==> src/rtl/div_detector_pkg.sv <==
// Shared types and default sizing for the divided-clock detector.
package div_detector_pkg;

  // Default sizing: 7-bit divider, 8-bit half-period counter, 4 matches to lock.
  localparam int DIV_W_DEF      = 7;
  localparam int CNT_W_DEF      = 8;
  localparam int LOCK_COUNT_DEF = 4;

  // Counter saturation value (timeout) and largest legal half-period.
  localparam int CNT_MAX = (2 ** CNT_W_DEF) - 1;
  localparam int H_MAX   = 2 ** DIV_W_DEF;

  typedef enum logic [1:0] {
    S_IDLE,
    S_FIRST,
    S_TRACK,
    S_LOCKED
  } state_t;

endpackage

==> src/rtl/sync_edge_det.sv <==
// Two-flop synchronizer for an asynchronous square wave, plus one delay flop
// so that any change of the synchronized level yields a single-cycle pulse.
module sync_edge_det
  import div_detector_pkg::*;
(
  input  logic clk,
  input  logic rst,
  input  logic sig_in,
  output logic edge_pulse
);

  logic s1_q, s1_d;
  logic s2_q, s2_d;
  logic dly_q, dly_d;

  // Shift the input through the synchronizer and delay stages.
  always_comb begin
    s1_d  = sig_in;
    s2_d  = s1_q;
    dly_d = s2_q;
  end

  // Synchronizer and delay registers, cleared on reset.
  always_ff @(posedge clk) begin
    if (rst) begin
      s1_q  <= 1'b0;
      s2_q  <= 1'b0;
      dly_q <= 1'b0;
    end else begin
      s1_q  <= s1_d;
      s2_q  <= s2_d;
      dly_q <= dly_d;
    end
  end

  // Both rising and falling transitions count as an edge.
  assign edge_pulse = s2_q ^ dly_q;

endmodule

==> src/rtl/div_detector.sv <==
// Measures the half-period of a toggling input in clk cycles and recovers the
// divider setting (half-period - 1), with lock, timeout and range reporting
// and a valid/ack handshake for the recovered value.
module div_detector
  import div_detector_pkg::*;
#(
  parameter int DIV_W      = DIV_W_DEF,
  parameter int CNT_W      = CNT_W_DEF,
  parameter int LOCK_COUNT = LOCK_COUNT_DEF
) (
  input  logic             clk,
  input  logic             rst,
  input  logic             sig_in,
  input  logic             meas_ack,
  output logic [DIV_W-1:0] div_out,
  output logic             meas_valid,
  output logic             overrun,
  output logic             locked,
  output logic             no_signal,
  output logic             range_err
);

  localparam logic [CNT_W-1:0] CNT_LIMIT = '1;
  localparam logic [CNT_W-1:0] H_LIMIT   = CNT_W'(2 ** DIV_W);
  localparam int               MATCH_W   = $clog2(LOCK_COUNT + 1);

  logic               sig_edge;
  logic               timeout;
  logic               h_in_range;
  logic               lock_event;
  logic [MATCH_W-1:0] match_inc;

  state_t             state_q, state_d;
  logic [CNT_W-1:0]   cnt_q, cnt_d;
  logic [CNT_W-1:0]   ref_q, ref_d;
  logic [MATCH_W-1:0] match_q, match_d;
  logic               locked_q, locked_d;
  logic               no_signal_q, no_signal_d;
  logic               range_err_q, range_err_d;
  logic [DIV_W-1:0]   div_q, div_d;
  logic               valid_q, valid_d;
  logic               overrun_q, overrun_d;

  sync_edge_det u_sync (
    .clk        (clk),
    .rst        (rst),
    .sig_in     (sig_in),
    .edge_pulse (sig_edge)
  );

  // cnt_q on an edge is the captured half-period H (cycles since last edge).
  assign h_in_range = (cnt_q <= H_LIMIT);
  assign match_inc  = match_q + 1'b1;
  assign timeout    = (state_q != S_IDLE) && !sig_edge && (cnt_q == CNT_LIMIT);

  // Half-period counter: restart at 1 on each edge, otherwise count up and saturate.
  always_comb begin
    cnt_d = cnt_q;
    if (sig_edge) begin
      cnt_d = CNT_W'(1);
    end else if (cnt_q != CNT_LIMIT) begin
      cnt_d = cnt_q + 1'b1;
    end
  end

  // Lock FSM: discard the first partial interval, then count matching half-periods.
  always_comb begin
    state_d     = state_q;
    ref_d       = ref_q;
    match_d     = match_q;
    locked_d    = locked_q;
    no_signal_d = no_signal_q;
    range_err_d = range_err_q;
    lock_event  = 1'b0;

    case (state_q)
      S_IDLE: begin
        if (sig_edge) begin
          state_d     = S_FIRST;
          no_signal_d = 1'b0;
        end
      end
      S_FIRST: begin
        if (sig_edge) begin
          ref_d   = cnt_q;
          match_d = MATCH_W'(1);
          state_d = S_TRACK;
        end
      end
      S_TRACK: begin
        if (sig_edge) begin
          if ((cnt_q == ref_q) && h_in_range) begin
            match_d = match_inc;
            if (match_inc == MATCH_W'(LOCK_COUNT)) begin
              state_d    = S_LOCKED;
              locked_d   = 1'b1;
              lock_event = 1'b1;
            end
          end else begin
            ref_d   = cnt_q;
            match_d = MATCH_W'(1);
          end
        end
      end
      S_LOCKED: begin
        if (sig_edge && (cnt_q != ref_q)) begin
          locked_d = 1'b0;
          ref_d    = cnt_q;
          match_d  = MATCH_W'(1);
          state_d  = S_TRACK;
        end
      end
      default: begin
        state_d = S_IDLE;
      end
    endcase

    // Every measured half-period refreshes the range flag; the idle partial one does not.
    if (sig_edge && (state_q != S_IDLE)) begin
      range_err_d = !h_in_range;
    end

    // Lost signal: fall back to idle but keep the last recovered value.
    if (timeout) begin
      state_d     = S_IDLE;
      locked_d    = 1'b0;
      no_signal_d = 1'b1;
    end
  end

  // Result handshake: a fresh lock beats a simultaneous ack; unacked overwrite is flagged.
  always_comb begin
    div_d     = div_q;
    valid_d   = valid_q;
    overrun_d = overrun_q;
    if (lock_event) begin
      div_d   = DIV_W'(cnt_q - CNT_W'(1));
      valid_d = 1'b1;
      if (valid_q && !meas_ack) begin
        overrun_d = 1'b1;
      end
    end else if (valid_q && meas_ack) begin
      valid_d   = 1'b0;
      overrun_d = 1'b0;
    end
  end

  // State registers with synchronous reset; reset abandons any partial measurement.
  always_ff @(posedge clk) begin
    if (rst) begin
      state_q     <= S_IDLE;
      cnt_q       <= '0;
      ref_q       <= '0;
      match_q     <= '0;
      locked_q    <= 1'b0;
      no_signal_q <= 1'b1;
      range_err_q <= 1'b0;
      div_q       <= '0;
      valid_q     <= 1'b0;
      overrun_q   <= 1'b0;
    end else begin
      state_q     <= state_d;
      cnt_q       <= cnt_d;
      ref_q       <= ref_d;
      match_q     <= match_d;
      locked_q    <= locked_d;
      no_signal_q <= no_signal_d;
      range_err_q <= range_err_d;
      div_q       <= div_d;
      valid_q     <= valid_d;
      overrun_q   <= overrun_d;
    end
  end

  assign div_out    = div_q;
  assign meas_valid = valid_q;
  assign overrun    = overrun_q;
  assign locked     = locked_q;
  assign no_signal  = no_signal_q;
  assign range_err  = range_err_q;

endmodule

==> config.mk <==
export PLATFORM = asap7
export DESIGN_NAME = div_detector
export DESIGN_NICKNAME = d
export VERILOG_FILES = /design/src/rtl/div_detector_pkg.sv /design/src/rtl/sync_edge_det.sv /design/src/rtl/div_detector.sv
export SDC_FILE = /design/constraint.sdc
export NUM_CORES = 1
export LEC_CHECK = 0
export BUFFER_PORTS_ARGS = -buffer_cell BUFx2_ASAP7_75t_R
export CAP_MARGIN = 20
export CORE_MARGIN = 2.5
export CORE_UTILIZATION = 25
export CORNER = BC
export CTS_CLUSTER_SIZE = 28
export DETAILED_ROUTE_END_ITERATION = 8
export SLEW_MARGIN = 10
export SYNTH_ARGS = -nofsm -noshare
export SYNTH_HDL_FRONTEND = slang
export SYNTH_SLANG_ARGS = --single-unit
==> constraint.sdc <==
# times in ps, capacitances in fF
create_clock -name clk -period 590 [get_ports clk]
set_clock_uncertainty 20 [all_clocks]
set_input_delay 59 -clock clk [delete_from_list [all_inputs] [get_ports clk]]
set_output_delay 59 -clock clk [all_outputs]
set_load 1 [all_outputs]
==> results of run 1 <==
==> routing by layer <==
metal  global-route usage (%)  part of all wire, %  vias up
M1                          -                    -      699
M2                       6.01                   49      864
M3                       3.91                   43       63
M4                       1.12                  5.7       10
M5                      0.642                  1.3        0
M6                          0                    0        0
M7                          0                    0        -
==> worst max-delay path: stages (launching register included) <==
cell      delay [ps]
DFFHQNx1          67
XOR2x2            29
OR4x1             37
OR4x1             52
NAND2x2           32
OA211x2           26
==> state kept, by name, indices dropped and copies added (netlist names) <==
| name | flops |
|---|---|
| cnt_q | 8 |
| div_out | 7 |
| locked | 1 |
| match_q | 3 |
| meas_valid | 1 |
| no_signal | 1 |
| overrun | 1 |
| range_err | 1 |
| ref_q | 8 |
| state_q | 2 |
| u_sync.dly_d | 1 |
| u_sync.dly_q | 1 |
| u_sync.s1_q | 1 |
==> power by group through the flow <==
stage               logic (mW)  registers, mW  clock network, mW
finish                  0.0215         0.0981             0.0550
CTS                     0.0217         0.0981             0.0559
global route            0.0226         0.0984             0.0584
floorplan               0.0225         0.0998                  0
detailed placement      0.0216          0.102                  0
global placement        0.0215          0.102                  0
==> through the flow <==
step | worst slack, ps | power, mW | cells | util, %
2_1_floorplan | 357 | 0.122 | 201 | -
3_3_place_gp | 318 | 0.123 | 279 | 27.2
3_5_place_dp | 315 | 0.123 | 279 | 27.2
4_1_cts | 318 | 0.176 | 286 | 27.8
5_1_grt | 309 | 0.180 | 286 | 27.8
6_report | 317 | 0.175 | 286 | 27.8
==> path summary, 6_finish.rpt <==
| kind | to | slack, ps | depth (start not counted) |
|---|---|---|---|
| setup reg to reg | ref_q[7] | 317 | 5 |
| hold reg to reg | u_sync.dly_d | 14 | 1 |
| hold / removal | u_sync.s1_q | 9 | 2 |
| setup / recovery | ref_q[7] | 317 | 5 |
==> layout make-up <==
| cell class | instances | area [um^2] |
|---|---|---|
| Fill cell | 485 | 77.2 |
| Multi-Input combinational cell | 130 | 14.3 |
| Sequential cell | 36 | 10.5 |
| Tap cell | 76 | 2.22 |
| Timing Repair Buffer | 15 | 1.09 |
| Inverter | 22 | 0.962 |
| Clock buffer | 7 | 0.671 |
==> logic make-up (layout without fill, tap and decap cells) <==
group           count (synthesis)  count (layout)  share of synthesized area, %
compound gates                 45              45                          20.0
xor+xnor                       15              15                          8.78
buf+inv                        35              44                          9.47
flops                          36              36                          38.3
simple gates                   70              70                          23.5
==> layout by cell type (no fill, tap or decap), types with 5 or more instances in the layout <==
cell	count
OA21x2	8
AO21x1	7
NAND2x1	13
INVx1	22
NOR2x1	8
OR3x1	5
AOI21x1	8
OR4x1	9
BUFx2	21
DFFHQNx1	36
AND3x1	16
XOR2x2	11
OA211x2	9
AOI211x1	9
AND2x2	9
==> run summary, run 1 <==
===============================================================================================
Cell at the root of the clock tree                                                        BUFx2
Post-cts sizing count                                                                         0
Pin count of the biggest net entering global routing                                         17
Combinational share of power                                                              12.3%
Post-DP HPWL                                                                             336 um
Diodes inserted                                                                               0
Cells taking the most area after synthesis                                         DFFHQNx1, XOR2x2, AOI211x1
Proportion of power drawn by flip-flops and latches                                       56.2%
DR WL/cell                                                                              1.58 um
Start point of the critical path                                                       cnt_q[0]
Number of core rows                                                                          38
Final net count                                                                             214
Sum of routed wire length over all layers                                                453 um
Vias after detailed routing                                                               1,636
Leading post-synthesis cells by instance count                                     DFFHQNx1, INVx1, AND3x1
Clock input transition at the sequential cells of the worst setup and hold paths          24 ps
Number of storage elements in the synthesis netlist                                          36
Worst-path maximum fanout                                                                    11
Worst hold margin                                                                       9.46 ps
Critical path required time                                                              602 ps
Post-synthesis net count                                                                    205
Top cell type by total area after synthesis                                            DFFHQNx1
Wire length on M4                                                                         26 um
Arrival time at the worst endpoint                                                       285 ps
Worst flop-to-flop path startpoint                                                     cnt_q[0]
Classification of the worst-slack hold path                                        input port to register
Leakage                                                                                 17.9 nW
Synthesis Warnings                                                                            1
Nature of the critical path startpoint                                                 register
Area grow syn2layout                                                                      8.57%
Number of nets still failing antenna checks after routing                                     0
CP Capture Type                                                                        register
Fraction of layout instances using a drive strength above 1                               33.3%
Overall Global Routing Usage                                                              2.38%
Min Clock Period, post-route                                                             273 ps
Via count of the first global-routing pass                                                1,534
Buffer levels on the longest clock path                                                       2
Area of the core                                                                       107 um^2
M3 layer wire length in the routed design                                                195 um
Final Max Tran Viols                                                                          0
Final RePlAce weighted congestion                                                         0.555
Total grt overflow                                                                            0
Vias per std cell                                                                          5.72
Detailed-router iteration count before antenna repair                                         3
Die Span Y                                                                              15.5 um
Net switching power of the design                                                     0.0447 mW
Max VDD drop                                                                            1.67 mV
Power density normalized to cell area                                              5870 mW/mm^2
Share of Yosys cell area claimed by the top area cell type                                38.3%
Internal power consumption                                                             0.130 mW
Starting utilization of the core area                                                     25.6%
Worst hold start                                                                         sig_in
Clock sink total                                                                             36
Die X-Extent                                                                            15.5 um
Mapped Avg Cell Area                                                                 0.136 um^2
Number of different library cells in the post-synthesis netlist                              29
Placed instance area                                                                  29.1 um^2
Clock tree from TritonCTS                                                                  done
Number of hold buffers added after cts                                                        0
Run status                                                                         complete, no violations
Clock power share                                                                         31.5%
Number of buffers created by CTS                                                              5
Number of buffers added for setup after CTS                                                   0
Number of hold-slack violations in the final timing report                                    0
Sum of negative setup slack                                                                0 ps
Leading cell type by number of instances after synthesis                               DFFHQNx1
Number of input and output port buffers inserted                                             15
Number of H-tree branching levels                                                             2
Share of synthesized area occupied by flip-flops and latches                              38.3%
Die area                                                                               239 um^2
Asr flop ratio synth                                                                         0%
Fraction of the cycle the final worst path needs                                          46.3%
Post-synth top flop                                                                    DFFHQNx1
Max capacitance violation total                                                               0
DRC violation count after routing                                                             0
Critical path start-end classification                                             register to register
Final Cell Area                                                                       29.8 um^2
Tightest Pin Transition                                                                  103 ps
Total standard cell area after synthesis                                              27.4 um^2
Number of design-rule violations left by the first detailed-router iteration                 44
First-pass GRT wire length                                                               748 um
Cell count after synthesis                                                                  201
Final setup violating endpoints                                                               0
Skew-Pair Late Insertion Delay                                                            38 ps
M2 layer wirelength in the final routing                                                 224 um
Ports                                                                                        16
Achievable clock frequency                                                             3660 MHz
Worst rel slew slack                                                                      67.7%
Fraction of power spent switching nets                                                    25.6%
Unrepaired setup endpoints after global routing                                              no
===============================================================================================
(Power assumes the default switching activity.)
==> run 2: changes to the inputs <==
==> constraint.sdc (replaced) <==
# times in ps, capacitances in fF
create_clock -name clk -period 220 [get_ports clk]
set_clock_uncertainty 20 [all_clocks]
set_input_delay 22 -clock clk [delete_from_list [all_inputs] [get_ports clk]]
set_output_delay 22 -clock clk [all_outputs]
set_load 1 [all_outputs]
==> run summary, run 2 (synthesis results as in run 1) <==
===============================================================================================
Achievable clock frequency                                                             4540 MHz   was 3660 MHz
Skew-Pair Late Insertion Delay                                                            39 ps   was 38 ps
Max capacitance violation total                                                               0   unchanged
Number of H-tree branching levels                                                             2   unchanged
DR WL/cell                                                                              1.50 um   was 1.58 um
Worst flop-to-flop path startpoint                                                     cnt_q[5]   was cnt_q[0]
Fraction of the cycle the final worst path needs                                           100%   was 46.3%
Power density normalized to cell area                                              14,200 mW/mm^2   was 5870 mW/mm^2
CP Capture Type                                                                        register   unchanged
Min-Delay Path Depth                                                                          4   was 2
Total grt overflow                                                                            0   unchanged
R2r endpoint                                                                           ref_q[6]   was ref_q[7]
Fraction of layout instances using a drive strength above 1                               44.6%   was 33.3%
Minimum setup slack among reg-to-reg paths                                              -0.2 ps   was 317 ps
Nature of the critical path startpoint                                                 register   unchanged
Max VDD drop                                                                            4.63 mV   was 1.67 mV
Worst-path maximum fanout                                                                     5   was 11
Starting utilization of the core area                                                     25.6%   unchanged
Ports                                                                                        16   unchanged
Worst hold start                                                                            rst   was sig_in
Final setup violating endpoints                                                               2   was 0
Tightest Pin Transition                                                                 67.0 ps   was 103 ps
Final RePlAce weighted congestion                                                         0.565   was 0.555
Vias per std cell                                                                          5.71   was 5.72
Total Power                                                                            0.472 mW   was 0.175 mW
Leakage                                                                                 23.1 nW   was 17.9 nW
Via count of the first global-routing pass                                                1,680   was 1,534
Failing checks                                                                     setup timing
Final Max Tran Viols                                                                          0   unchanged
Diodes inserted                                                                               0   unchanged
First-pass GRT wire length                                                               809 um   was 748 um
M4 global-route usage                                                                     1.07%   was 1.12%
Area grow syn2layout                                                                      21.3%   was 8.57%
Min Clock Period, post-route                                                             220 ps   was 273 ps
M3 track demand over resource in global routing                                           4.55%   was 3.91%
Die area                                                                               239 um^2   unchanged
Clock input transition at the sequential cells of the worst setup and hold paths          24 ps   about the same
Sum of routed wire length over all layers                                                489 um   was 453 um
Critical path start-end classification                                             register to register   unchanged
Final cell count without fillers                                                            325   was 286
Overall Global Routing Usage                                                              2.54%   was 2.38%
Cell at the root of the clock tree                                                        BUFx2   unchanged
Die X-Extent                                                                            15.5 um   unchanged
Worst Setup Slack post-DPL                                                             -4.94 ps   was 315 ps
Classification of the worst-slack hold path                                        input port to register   unchanged
Most frequent cells in the layout                                                  DFFHQNx1, BUFx3, BUFx2   was DFFHQNx1, INVx1, BUFx2
Sink of the worst hold path                                                            ref_q[2]   was u_sync.s1_q
Arrival time at the worst endpoint                                                       227 ps   was 285 ps
Run status                                                                         complete, but fails checks   was complete, no violations
Final net count                                                                             253   was 214
Post-DP HPWL                                                                             378 um   was 336 um
Detailed-router iteration count before antenna repair                                         4   was 3
Unrepaired setup endpoints after global routing                                             yes   was no
Number of hold-slack violations in the final timing report                                    0   unchanged
Clock sink total                                                                             36   unchanged
M2 capacity usage during global routing                                                   6.18%   was 6.01%
Critical path required time                                                              227 ps   was 602 ps
Area of the core                                                                       107 um^2   unchanged
Worst hold margin                                                                       2.08 ps   was 9.46 ps
Buffer levels on the longest clock path                                                       2   unchanged
Number of buffers created by CTS                                                              5   unchanged
Most common cell after layout, fill and taps aside                                     DFFHQNx1   unchanged
Placed instance count                                                                       308   was 279
Number of input and output port buffers inserted                                             15   unchanged
DRC violation count after routing                                                             0   unchanged
Worst Slack Setup Final                                                               -0.190 ps   was 317 ps
Busiest layer in global routing                                                              M2   unchanged
Number of core rows                                                                          38   unchanged
Die Span Y                                                                              15.5 um   unchanged
Number of nets still failing antenna checks after routing                                     0   unchanged
Clock tree from TritonCTS                                                                  done   unchanged
Pin count of the biggest net entering global routing                                         17   unchanged
Worst rel slew slack                                                                      79.1%   was 67.7%
Number of design-rule violations left by the first detailed-router iteration                 57   was 44
FF-to-FF path depth                                                                           6   was 5
Vias after detailed routing                                                               1,857   was 1,636
===============================================================================================
[run 2: worst max-delay path by stage]
stage                  start    endpoint  slack, ps  depth (start not counted)
floorplan           cnt_q[5]  div_out[2]        -10                          8
global placement    cnt_q[0]  match_q[1]         -3                          6
detailed placement  cnt_q[5]  match_q[1]         -5                          6
CTS                 cnt_q[4]    ref_q[1]         -1                          6
global route        cnt_q[5]    ref_q[6]         -6                          6
finish              cnt_q[5]    ref_q[6]       -0.2                          6
[run 2: metrics by stage]
step	util, %	TNS (ps)	instance area (um^2)
after global placement	29.8	-3.23	31.8
after CTS	30.8	-1.92	32.9
after global routing	31.1	-41.6	33.3
after detailed placement	29.8	-24.4	31.8
after floorplan	-	-47.6	27.4
final	31.1	-0.342	33.3
[run 2: cell type report]
cell class,instances,area [um^2]
clock buffer,7,0.598
tap,76,2.22
multi-input combinational,130,14.3
inverter,22,0.962
fill,476,73.7
sequential,36,10.5
timing repair buffer,54,4.64
[run 2: critical path, cell delays in order (launching register included)]
cell and delay (ps):
DFFHQNx1 49, XOR2x2 23, OR4x1 31, OR4x2 42
BUFx3 19, AND3x1 13, AOI211x1 11
[run 2: timing repair]
item,in CTS,in global routing
setup buffers,0,3
hold endpoints to repair,11,0
pin swaps,3,8
setup endpoints to repair,9,19
gates resized for setup,1,1
hold buffers,7,0
[run 2: per-layer routing]
layer	up-vias	routed length (um)
M1	777	-
M4	9	28
M7	-	0
M2	984	230
M5	0	7
M3	87	223
M6	0	0
[run 2: power breakdown]
group	internal (mW)	total (mW)	switching [mW]
sequential	0.253	0.258	0.00505
combinational	0.0411	0.0792	0.0380
clock	0.0525	0.135	0.0826
==> run 3: changes to the inputs <==
--- a/config.mk
+++ b/config.mk
@@ -12,6 +12,7 @@
 export CORNER = BC
 export CTS_CLUSTER_SIZE = 28
 export DETAILED_ROUTE_END_ITERATION = 8
+export MAX_ROUTING_LAYER = M5
 export SLEW_MARGIN = 10
 export SYNTH_ARGS = -nofsm -noshare
 export SYNTH_HDL_FRONTEND = slang
==> run summary, run 3 (synthesis results as in run 1) <==
===============================================================================================
Area grow syn2layout                                                                      22.2%   was 21.3%
Number of core rows                                                                          38   unchanged
Overall Global Routing Usage                                                              3.40%   was 2.54%
Failing checks                                                                     setup timing   unchanged
Worst Setup Slack post-DPL                                                             -2.79 ps   was -4.94 ps
R2r endpoint                                                                           ref_q[5]   was ref_q[6]
Worst Slack Setup Final                                                                -1.71 ps   was -0.190 ps
Vias after detailed routing                                                               1,876   was 1,857
Vias per std cell                                                                          5.74   was 5.71
DR WL/cell                                                                              1.57 um   was 1.50 um
Final cell count without fillers                                                            327   was 325
Clock tree from TritonCTS                                                                  done   unchanged
Classification of the worst-slack hold path                                        input port to register   unchanged
Unrepaired setup endpoints after global routing                                             yes   unchanged
Worst-path maximum fanout                                                                     5   unchanged
Area of the core                                                                       107 um^2   unchanged
Number of buffers created by CTS                                                              5   unchanged
DRC violation count after routing                                                             0   unchanged
Cell at the root of the clock tree                                                        BUFx2   unchanged
Die Span Y                                                                              15.5 um   unchanged
Pin count of the biggest net entering global routing                                         17   unchanged
Most common cell after layout, fill and taps aside                                     DFFHQNx1   unchanged
Post-DP HPWL                                                                             384 um   was 378 um
Diodes inserted                                                                               0   unchanged
First-pass GRT wire length                                                               838 um   was 809 um
Buffer levels on the longest clock path                                                       2   unchanged
Detailed-router iteration count before antenna repair                                         4   unchanged
Critical path start-end classification                                             register to register   unchanged
Final RePlAce weighted congestion                                                         0.622   was 0.565
Worst rel slew slack                                                                      78.1%   was 79.1%
Ports                                                                                        16   unchanged
Total Power                                                                            0.494 mW   was 0.472 mW
Final Cell Area                                                                       33.5 um^2   was 33.3 um^2
Min-Delay Path Depth                                                                          4   unchanged
Clock sink total                                                                             36   unchanged
Minimum setup slack among reg-to-reg paths                                                -2 ps   was -0.2 ps
FF-to-FF path depth                                                                           6   unchanged
Starting utilization of the core area                                                     25.6%   unchanged
Number of hold-slack violations in the final timing report                                    0   unchanged
Final Max Tran Viols                                                                          0   unchanged
Power density normalized to cell area                                              14,800 mW/mm^2   was 14,200 mW/mm^2
Most frequent cells in the layout                                                  DFFHQNx1, BUFx3, BUFx2   unchanged
Clock input transition at the sequential cells of the worst setup and hold paths          26 ps   was 24 ps
Number of nets still failing antenna checks after routing                                     0   unchanged
Number of input and output port buffers inserted                                             15   unchanged
Die X-Extent                                                                            15.5 um   unchanged
Min Clock Period, post-route                                                             222 ps   was 220 ps
Post-layout utilization of the core                                                       31.3%   was 31.1%
Fraction of layout instances using a drive strength above 1                               45.4%   was 44.6%
Fraction of the cycle the final worst path needs                                           101%   was 100%
Via count of the first global-routing pass                                                1,750   was 1,680
Max capacitance violation total                                                               0   unchanged
Skew-Pair Late Insertion Delay                                                            39 ps   about the same
Total grt overflow                                                                            0   unchanged
Critical path required time                                                              227 ps   about the same
Sink of the worst hold path                                                        u_sync.dly_q   was ref_q[2]
Placed instance area                                                                  31.8 um^2   unchanged
Run status                                                                         complete, but fails checks   unchanged
Achievable clock frequency                                                             4510 MHz   was 4540 MHz
Placed instance count                                                                       308   unchanged
Worst flop-to-flop path startpoint                                                     cnt_q[0]   was cnt_q[5]
Max VDD drop                                                                            4.57 mV   was 4.63 mV
Sum of routed wire length over all layers                                                515 um   was 489 um
Number of H-tree branching levels                                                             2   unchanged
Tightest Pin Transition                                                                 70.0 ps   was 67.0 ps
Worst hold start                                                                            rst   unchanged
Arrival time at the worst endpoint                                                       229 ps   was 227 ps
Die area                                                                               239 um^2   unchanged
Leakage                                                                                 23.4 nW   was 23.1 nW
Final net count                                                                             254   was 253
Final setup violating endpoints                                                               5   was 2
Number of design-rule violations left by the first detailed-router iteration                 55   was 57
Nature of the critical path startpoint                                                 register   unchanged
CP Capture Type                                                                        register   unchanged
===============================================================================================
-- run 3: cell types whose count changed in the layout (fill, tap and decap cells not counted), sizes merged --
cell / delta
BUF: +1
INV: +1
-- run 3: what timing repair did --
| action | in CTS | in global routing |
|---|---|---|
| setup buffers | 0 | 3 |
| pin swaps | 2 | 5 |
| hold buffers | 7 | 0 |
| setup endpoints to repair | 8 | 16 |
| endpoints found under the hold margin | 12 | 0 |
| gates cloned | 0 | 1 |
| resized for setup | 1 | 3 |
-- run 3: how the worst max path moves through the flow --
stage                   from    endpoint  cells after the start
floorplan           cnt_q[5]  div_out[2]                      8
global placement    cnt_q[0]  match_q[1]                      6
detailed placement  cnt_q[5]  match_q[1]                      6
CTS                 cnt_q[4]    ref_q[3]                      6
global route        cnt_q[0]    ref_q[5]                      6
finish              cnt_q[0]    ref_q[5]                      6
-- run 3: cell type report --
| class | count | area, um^2 |
|---|---|---|
| Timing Repair Buffer | 55 | 4.72 |
| Inverter | 22 | 0.962 |
| Clock inverter | 1 | 0.0729 |
| Multi-Input combinational cell | 130 | 14.3 |
| Fill cell | 510 | 73.4 |
| Clock buffer | 7 | 0.671 |
| Tap cell | 76 | 2.22 |
| Sequential cell | 36 | 10.5 |
-- run 3: stage by stage --
stage / hold slack [ps] / TNS (ps)
after CTS: 1.41 / -0.520
after floorplan: 4.15 / -47.6
after global placement: 14.1 / -2.09
after detailed placement: 14.0 / -6.23
final: 1.57 / -5.43
after global routing: 1.66 / -54.3
-- run 3: where the power goes --
group          internal (mW)  switching, mW
combinational         0.0420         0.0386
sequential             0.253        0.00516
clock                 0.0696         0.0858
-- run 3: worst max-delay path, stage by stage, from the launching register on --
cell and delay (ps):
DFFHQNx1 50, XOR2x2 24, OR4x1 31, OR4x2 41, BUFx3 19, AND3x1 13
AOI211x1 11
-- run 3: layer usage --
metal  vias to the layer above  track usage [%]  routed length [um]
M5                           0            0.593                   9
M1                         780                -                   -
M6                           0                -                   0
M4                          16             1.02                  30
M2                        1010             6.11                 230
M7                           -                -                   0
M3                          70             4.95                 245
